[config.mk]
export PLATFORM = ihp-sg13g2
export DESIGN_NAME = alu_bist
export DESIGN_NICKNAME = d
export VERILOG_FILES = /design/src/rtl/alu_bist_pkg.sv /design/src/rtl/alu_bist_ref_model.sv /design/src/rtl/alu_bist.sv
export SDC_FILE = /design/constraint.sdc
export NUM_CORES = 1
export LEC_CHECK = 0
export BUFFER_PORTS_ARGS = -buffer_cell sg13g2_buf_1
export CORE_AREA = 18 18 196 199
export CTS_CLUSTER_DIAMETER = 150
export DETAILED_ROUTE_END_ITERATION = 7
export DIE_AREA = 0 0 214 217
export PLACE_DENSITY = 0.8
export SETUP_SLACK_MARGIN = 0.02
export SYNTH_ARGS = -nofsm -noshare
export SYNTH_HDL_FRONTEND = slang
export SYNTH_SLANG_ARGS = --single-unit
[constraint.sdc]
create_clock -name clk -period 5.5 [get_ports clk]
set_input_delay 1.1 -clock clk [delete_from_list [all_inputs] [get_ports clk]]
set_output_delay 1.1 -clock clk [all_outputs]
set_load 0.01 [all_outputs]
[src/rtl/alu_bist_pkg.sv]
// Shared ALU opcode encodings, LFSR taps and BIST FSM state type.
package alu_bist_pkg;

  localparam logic [2:0] ALU_AND  = 3'b000;
  localparam logic [2:0] ALU_OR   = 3'b001;
  localparam logic [2:0] ALU_ADD  = 3'b010;
  localparam logic [2:0] ALU_RSV  = 3'b011;
  localparam logic [2:0] ALU_ANDN = 3'b100;
  localparam logic [2:0] ALU_ORN  = 3'b101;
  localparam logic [2:0] ALU_SUB  = 3'b110;
  localparam logic [2:0] ALU_SLT  = 3'b111;

  localparam logic [31:0] LFSR_TAPS = 32'h8020_0003;

  typedef enum logic [1:0] {
    ST_IDLE,
    ST_DRIVE,
    ST_CHECK,
    ST_DONE
  } bist_state_e;

  // Right-shifting Galois step.
  function automatic logic [31:0] lfsr_next(input logic [31:0] s);
    return s[0] ? ((s >> 1) ^ LFSR_TAPS) : (s >> 1);
  endfunction

endpackage

[src/rtl/alu_bist_ref_model.sv]
// Golden ALU: expected result and zero flag for one vector.
module alu_ref_model
  import alu_bist_pkg::*;
(
  input  logic [31:0] srcA,
  input  logic [31:0] srcB,
  input  logic [2:0]  opcode,
  output logic [31:0] exp_result,
  output logic        exp_zero
);

  always_comb begin
    exp_result = '0;
    case (opcode)
      ALU_AND:  exp_result = srcA & srcB;
      ALU_OR:   exp_result = srcA | srcB;
      ALU_ADD:  exp_result = srcA + srcB;
      ALU_RSV:  exp_result = '0;
      ALU_ANDN: exp_result = srcA & ~srcB;
      ALU_ORN:  exp_result = srcA | ~srcB;
      ALU_SUB:  exp_result = srcA - srcB;
      ALU_SLT:  exp_result = ($signed(srcA) < $signed(srcB)) ? 32'd1 : 32'd0;
      default:  exp_result = '0;
    endcase
  end

  assign exp_zero = (exp_result == '0);

endmodule

[src/rtl/alu_bist.sv]
// ALU built-in self test: LFSR vectors, two cycles each, error tally.
module alu_bist
  import alu_bist_pkg::*;
#(
  parameter int unsigned N_VECTORS = 16,
  parameter logic [31:0] SEED      = 32'hACE1_2468
) (
  input  logic        clk,
  input  logic        reset,
  input  logic        start,
  output logic [31:0] srcA,
  output logic [31:0] srcB,
  output logic [2:0]  opcode,
  input  logic [31:0] result,
  input  logic        zero_flag,
  output logic        busy,
  output logic        done,
  output logic        pass,
  output logic [7:0]  err_count,
  output logic [7:0]  first_fail
);

  localparam logic [7:0] LAST_IDX = 8'(N_VECTORS - 1);

  bist_state_e state_q;
  logic [31:0] lfsr_q, srca_q, srcb_q;
  logic [2:0]  op_q;
  logic [7:0]  idx_q, err_q, err_d, ff_q;
  logic        busy_q, done_q, pass_q;
  logic [31:0] exp_result;
  logic        exp_zero, mismatch;

  alu_ref_model u_ref (
    .srcA       (srca_q),
    .srcB       (srcb_q),
    .opcode     (op_q),
    .exp_result (exp_result),
    .exp_zero   (exp_zero)
  );

  assign mismatch = (result != exp_result) || (zero_flag != exp_zero);

  always_comb begin
    err_d = err_q;
    if (mismatch && err_q != 8'hFF)
      err_d = err_q + 8'd1;
  end

  always_ff @(posedge clk or posedge reset) begin
    if (reset) begin
      state_q <= ST_IDLE;
      lfsr_q  <= SEED;
      srca_q  <= '0;
      srcb_q  <= '0;
      op_q    <= '0;
      idx_q   <= '0;
      err_q   <= '0;
      ff_q    <= 8'hFF;
      busy_q  <= 1'b0;
      done_q  <= 1'b0;
      pass_q  <= 1'b0;
    end else begin
      unique case (state_q)
        ST_IDLE, ST_DONE: begin
          if (start) begin
            state_q <= ST_DRIVE;
            lfsr_q  <= SEED;
            idx_q   <= '0;
            err_q   <= '0;
            ff_q    <= 8'hFF;
            busy_q  <= 1'b1;
            done_q  <= 1'b0;
            pass_q  <= 1'b0;
          end
        end
        ST_DRIVE: begin
          srca_q  <= lfsr_q;
          srcb_q  <= {lfsr_q[15:0], lfsr_q[31:16]};
          op_q    <= idx_q[2:0];
          state_q <= ST_CHECK;
        end
        ST_CHECK: begin
          lfsr_q <= lfsr_next(lfsr_q);
          err_q  <= err_d;
          if (mismatch && ff_q == 8'hFF)
            ff_q <= idx_q;
          if (idx_q == LAST_IDX) begin
            state_q <= ST_DONE;
            busy_q  <= 1'b0;
            done_q  <= 1'b1;
            pass_q  <= (err_d == 8'd0);
          end else begin
            idx_q   <= idx_q + 8'd1;
            state_q <= ST_DRIVE;
          end
        end
        default: state_q <= ST_IDLE;
      endcase
    end
  end

  assign srcA       = srca_q;
  assign srcB       = srcb_q;
  assign opcode     = op_q;
  assign busy       = busy_q;
  assign done       = done_q;
  assign pass       = pass_q;
  assign err_count  = err_q;
  assign first_fail = ff_q;

endmodule

==> impl_metrics.toml, run 1 <==
[power_and_ir_drop]
powerDensity_nw_per_um2 = 78.0
max-vdd-ir-drop_mv = 1.77
p_leak_nw = 821

[worst_setup_path]
ff2ff_path_depth = 15
r2r-start = "srcA[17]$_DFFE_PP0P_"
critPathRequiredTime_ns = 5.66
crit_fanout = 8
cp.arrival_ns = 4.39
r2r_slack_ns = 1.27
crit_type = "register to register"
cp-end-kind = "register"
r2r-end = "first_fail[1]$_DFFE_PP1P_"
startpoint_type = "register"
startpoint = "srcA[17]$_DFFE_PP0P_"

[outcome]
outcome = "finished, violations left"
violations = "max-fanout violations"

[synthesis]
ys_seq_elements = 96
netlist_area_sq_um = 18700
netlist.area_leader.share_pct = 25.1
yosysTopAreaCell = "dfrbpq_1"
ys_types = 36
synth_nets = 1548
ys_top_cells_by_count = "166 x o21ai_1, 161 x nand2_1, 123 x nor2_1, 121 x buf_1, 103 x a21oi_1"
yosysMostFrequentCell = "o21ai_1"
synthTopCellsByArea = "dfrbpq_1 25%, o21ai_1 8.0%, nand2_1 6.2%, a21oi_1 5.0%, nor2_1 4.8%"
synth_area_per_cell_sq_um = 12.4
seq_area_frac_synth_pct = 25.1
syn_inst = 1512
synth_flop_cell = "dfrbpq_1"
ys_warn_count = 1

[cts]
cts_buffers = 17
cts-resized-gates = 0
root_buffer = "buf_8"
path_clk_slew_ns = 0.03
clk_latency_ns = 0.30
clkSinkCount = 96
ctsLongestPathBuffers = 2
postCtsHoldBufs = 0
cts_setup_buffers = 0
cts_tree = "built"
htree_levels = 4

[routing]
drt-pass1-iter-count = 5
totalWireLength_um = 54000
postRouteAntennaNets = 0
drc_errors = 0
wl_metal2_um = 22000
wl_per_cell_um = 33.4
vias_per_cell = 7.52
drt_iter0_drc = 1559
wl_metal4_um = 8330
wl_metal3_um = 23200
vias = 12171

[floorplanning]
fp.coreArea_sq_um = 31600
die_x_um = 214
dieHeight_um = 217
start_util_pct = 59.3
nWellTaps = 0
num_io_pins = 122
dieArea_sq_um = 46400
rows = 47

[timing]
tns_ns = 0
finalSetupViolCount = 0
post-route-period-util_pct = 76.9
skew_ns = 0.00846
hold_violations = 0
min_period_ns = 4.23
rsz0062_at_grt = "no"
maxSlewHeadroom_pct = 69.7
max_freq_ghz = 0.236
tightest_slew_ns = 0.760
drv_fanout = 1
slew_violations = 0

[final_layout]
area_growth_pct = 5.76
num-nets-final = 1656
finish.utilization_pct = 62.7
layout-drive-gt1-share_pct = 2.16
antenna_cells = 0

[grt]
antenna_found_initial = 0
grt_usage_pct = 15.0
grt_pass1_wl_um = 79700
grt_pass1_vias = 11111
grt-ovfl-total = 0
grt_max_degree = 17

[hold_path]
holdPathEnd = "done$_DFFE_PP0P_"
hold_depth = 2
min_from = "done$_DFFE_PP0P_"
min_path_type = "register to register"

[place]
port_buffers = 121
dp_hpwl_um = 44900
place_congestion = 0.737

[run]
max_cap_violations = 0
-- per-stage QoR --
stage	area, sq um	hold slack [ns]	total power [W]	worst slack (ns)	instances
after global routing	19800	0.304	0.00158	1.06	1618
after CTS	19800	0.286	0.00155	1.47	1618
after detailed placement	19000	0.278	0.000919	1.50	1601
final	19800	0.282	0.00154	1.27	1618
after global placement	19000	0.270	0.000919	1.59	1601
after floorplan	18700	0.257	0.000910	2.54	1512
-- placed cells by master, fill, tap and decap left out, types with 8 or more instances in the layout --
cell type	instances
or4_1	10
nor4_2	9
xnor2_1	58
nor2b_1	35
a21o_1	32
or2_1	25
nor2_1	123
nand2b_1	46
inv_1	61
a21oi_1	103
a22oi_1	43
nand3b_1	8
nand2_1	161
nor4_1	39
xor2_1	54
dfrbpq_1	96
buf_1	267
a221oi_1	58
o21ai_1	166
and2_1	31
nand3_1	37
mux2_1	36
nor3_1	36
nand4_1	38
buf_16	16
-- how the worst max path moves through the flow --
stage | endpoint | depth (start not counted)
2_1_floorplan | busy$_DFFE_PP0P_ | 1
3_3_place_gp | first_fail[7]$_DFFE_PP1P_ | 15
4_1_cts | first_fail[1]$_DFFE_PP1P_ | 15
6_report | first_fail[1]$_DFFE_PP1P_ | 15
5_1_grt | first_fail[1]$_DFFE_PP1P_ | 15
3_5_place_dp | first_fail[1]$_DFFE_PP1P_ | 15
-- where the power goes --
group                 switching, W  internal [W]
Clock                     0.000197      0.000435
Combinational            0.0000159    0.00000998
Sequential     0.00000000000000950      0.000886
Total                     0.000212       0.00133
-- routing by layer --
layer / GRT usage (%) / share of wire (%) / up-vias
Metal3: 23.0 / 43 / 1007
Metal4: 3.25 / 15 / 69
Metal5: 0.0227 / 0.96 / -
Metal1: - / - / 5552
Metal2: 35.0 / 41 / 5543
-- final cells by class --
| cell class | instances | area [sq um] |
|---|---|---|
| inverters | 61 | 332 |
| repair buffers | 267 | 1940 |
| fillers | 1745 | 11800 |
| clock buffers | 17 | 749 |
| flip-flops and latches | 96 | 4700 |
| multi-input cells | 1177 | 12100 |
-- state kept, by name (all words and copies together), names as in the netlist, 2 cells and up --
register / count
state_q: 2
opcode: 3
err_count: 8
first_fail: 8
srcA: 31
lfsr_q: 32
idx_q: 8
-- worst max-delay path, stage by stage, from the launching register on --
cell,delay [ns]
dfrbpq_1,0.25
xor2_1,0.31
nor4_2,0.48
nand4_1,0.49
buf_1,0.22
and2_1,0.12
o21ai_1,0.10
mux2_1,0.21
a221oi_1,0.20
nand2_1,0.11
nor4_1,0.14
nand4_1,0.16
xor2_1,0.10
nand4_1,0.63
nand4_1,0.43
o21ai_1,0.13
-- kinds of logic (layout without fill, tap and decap cells) --
kind of cell | Yosys count | in the layout | share of synthesized area (%)
AND/OR/NAND/NOR | 623 | 623 | 29.8
AO/OA/AOI/OAI | 406 | 406 | 22.5
buffers and inverters | 239 | 345 | 10.4
XOR/XNOR | 112 | 112 | 8.69
flip-flops | 96 | 96 | 25.1
multiplexers | 36 | 36 | 3.49
No activity file was read; power rests on OpenSTA's default activity.
==> run 2, diff against run 1 <==
--- a/config.mk
+++ b/config.mk
@@ -5,12 +5,13 @@
 export SDC_FILE = /design/constraint.sdc
 export NUM_CORES = 1
 export LEC_CHECK = 0
+export ABC_AREA = 1
 export BUFFER_PORTS_ARGS = -buffer_cell sg13g2_buf_1
-export CORE_AREA = 18 18 196 199
+export CORE_AREA = 18 18 200 203
 export CTS_CLUSTER_DIAMETER = 150
 export DETAILED_ROUTE_END_ITERATION = 7
-export DIE_AREA = 0 0 214 217
-export PLACE_DENSITY = 0.8
+export DIE_AREA = 0 0 218 221
+export PLACE_DENSITY = 0.79
 export SETUP_SLACK_MARGIN = 0.02
 export SYNTH_ARGS = -nofsm -noshare
 export SYNTH_HDL_FRONTEND = slang
==> constraint.sdc (replaced) <==
create_clock -name clk -period 3.85 [get_ports clk]
set_input_delay 0.77 -clock clk [delete_from_list [all_inputs] [get_ports clk]]
set_output_delay 0.77 -clock clk [all_outputs]
set_load 0.01 [all_outputs]
==> impl_metrics.toml, run 2 <==
[worst_setup_path]
crit_fanout = 8
cp_common_cell = "nand2_1"
r2r-start = "srcA[25]$_DFFE_PP0P_"
max_stage_delay_ns = 0.46
cp-end-kind = "register"
critPathBufInv = 2
startpoint = "srcA[25]$_DFFE_PP0P_"
startpoint_type = "register"
slowest_stage = "xnor2_1"
crit_family = "simple AND/OR/NAND/NOR gates"
critPathRequiredTime_ns = 4.01
crit_type = "register to register"
path_cells = "xnor2_1 -> nand2_2 -> nor2_2 -> nand2_2 -> nor2_2 -> buf_1 -> nor2_1 -> nand3_1 -> nand2_1 -> nand2_1 -> nand2_1 -> xnor2_1 -> nand2_1 -> nor2_1 -> nand2_1 -> nor2_1 -> nand2_1 -> nor2_1 -> nand2_2 -> nand4_1 -> nor2b_1 -> buf_1 -> nand2_1 -> o21ai_1"
cp.arrival_ns = 3.51

[routing]
drt-pass1-iter-count = 5
wl_per_cell_um = 25.5
postRouteAntennaNets = 0
vias = 11277
drt_iter0_drc = 818
vias_per_cell = 6.17
totalWireLength_um = 46600
drc_errors = 0

[synthesis]
synthTopCellsByArea = "dfrbpq_1 26%, nand2_1 21%, nor2_1 7.2%, inv_1 6.0%, a21oi_1 5.4%"
yosysTopAreaCell = "dfrbpq_1"
netlist.area_leader.share_pct = 25.9
ys_types = 33
netlist_area_sq_um = 18200
synth_area_per_cell_sq_um = 10.7
yosysMostFrequentCell = "nand2_1"
seq_area_frac_synth_pct = 25.9
ys_top_cells_by_count = "529 x nand2_1, 199 x inv_1, 181 x nor2_1, 109 x a21oi_1, 98 x nand3_1"
synth_flop_cell = "dfrbpq_1"
ys_warn_count = 1
synth_nets = 1729
ys_seq_elements = 96
syn_inst = 1693

[place]
port_buffers = 121
pre_cts_ws_ns = 0.624
dp_hpwl_um = 39700
dp.cells = 1810
place_congestion = 0.560

[timing]
tightest_slew_ns = 0.542
post-route-period-util_pct = 87.2
drv_fanout = 1
rsz0062_at_grt = "no"
slew_violations = 0
setup_slack_ns = 0.494
maxSlewHeadroom_pct = 78.4
min_period_ns = 3.36
max_freq_ghz = 0.298
tns_ns = 0
skew_ns = 0.0101
hold_violations = 0
finalSetupViolCount = 0

[final_layout]
finish.utilization_pct = 58.7
final_common_cell = "nand2_1"
num-nets-final = 1865
final_cell_mix = "529 x nand2_1, 224 x buf_1, 199 x inv_1"
regMostFlops = "lfsr_q"
layout-drive-gt1-share_pct = 5.04
area_growth_pct = 6.39
finalNonFillerCells = 1827
largest_register_ffs = 32
antenna_cells = 0

[cts]
clk_latency_ns = 0.30
cts-resized-gates = 0
path_clk_slew_ns = 0.03
clkSinkCount = 96
ctsLongestPathBuffers = 2
cts_setup_buffers = 0
htree_levels = 4
cts_buffers = 17
postCtsHoldBufs = 0
root_buffer = "buf_8"
cts_tree = "built"

[grt]
grt_pass1_wl_um = 70900
antenna_found_initial = 0
grt_max_degree = 17
use_metal4_pct = 0.763
metal3_usage_pct = 19.5
grt-ovfl-total = 0
grtUsagemetal2_pct = 32.3
grt_pass1_vias = 10415
grt_usage_pct = 12.8
grt_busiest_layer = "Metal2"

[floorplanning]
rows = 48
dieHeight_um = 221
start_util_pct = 55.2
dieArea_sq_um = 48200
num_io_pins = 122
nWellTaps = 0
die_x_um = 218
fp.coreArea_sq_um = 32900

[outcome]
violations = "max-fanout violations"
outcome = "finished, violations left"

[hold_path]
min_path_type = "register to register"
min_from = "lfsr_q[16]$_DFFE_PP1P_"

[run]
max_cap_violations = 0
-- run 2: stage by stage --
stage,hold WS (ns),cell area [sq um]
global placement,0.266,18600
global route,0.291,19300
detailed placement,0.281,18600
floorplan,0.258,18200
finish,0.288,19300
CTS,0.277,19300
-- run 2: final timing paths --
path / to / slack (ns) / cells past startpoint
max in group asynchronous: srcA[22]$_DFFE_PP0P_ / 2.21 / 6
min in group asynchronous: busy$_DFFE_PP0P_ / 0.84 / 2
worst min-delay path: srcA[16]$_DFFE_PP0P_ / 0.29 / 1
worst max-delay path: first_fail[6]$_DFFE_PP1P_ / 0.49 / 24
worst min register to register: srcA[16]$_DFFE_PP0P_ / 0.29 / 1
worst max register to register: first_fail[6]$_DFFE_PP1P_ / 0.49 / 24
-- run 2: kinds of logic after synthesis --
| logic type | Yosys count | synth area share (%) |
|---|---|---|
| buf+inv | 310 | 12.8 |
| flops | 96 | 25.9 |
| simple gates | 965 | 42.1 |
| xor+xnor | 87 | 6.95 |
| compound gates | 235 | 12.2 |
-- run 2: metal layers --
metal	wire, um	up-vias
Metal5	344	-
Metal4	4510	25
Metal3	20500	623
Metal2	21300	5045
Metal1	-	5584
-- run 2: worst reg2reg max path, delay by kind of cell, from the launching register on --
family,cells,stage delay [ns]
AO/OA/AOI/OAI,1,0.05
XOR/XNOR,2,0.63
buffers and inverters,2,0.42
flip-flops,1,0.27
AND/OR/NAND/NOR,19,1.87
-- run 2: final cells by class --
class / count / area (sq um)
clock buffers: 17 / 749
repair buffers: 224 / 1630
flip-flops and latches: 96 / 4700
multi-input cells: 1287 / 11100
fillers: 1961 / 13600
inverters: 203 / 1120
Power of run 2 is not shown: default switching activity piles up to over one toggle a cycle in this logic, so the estimate is an artifact.
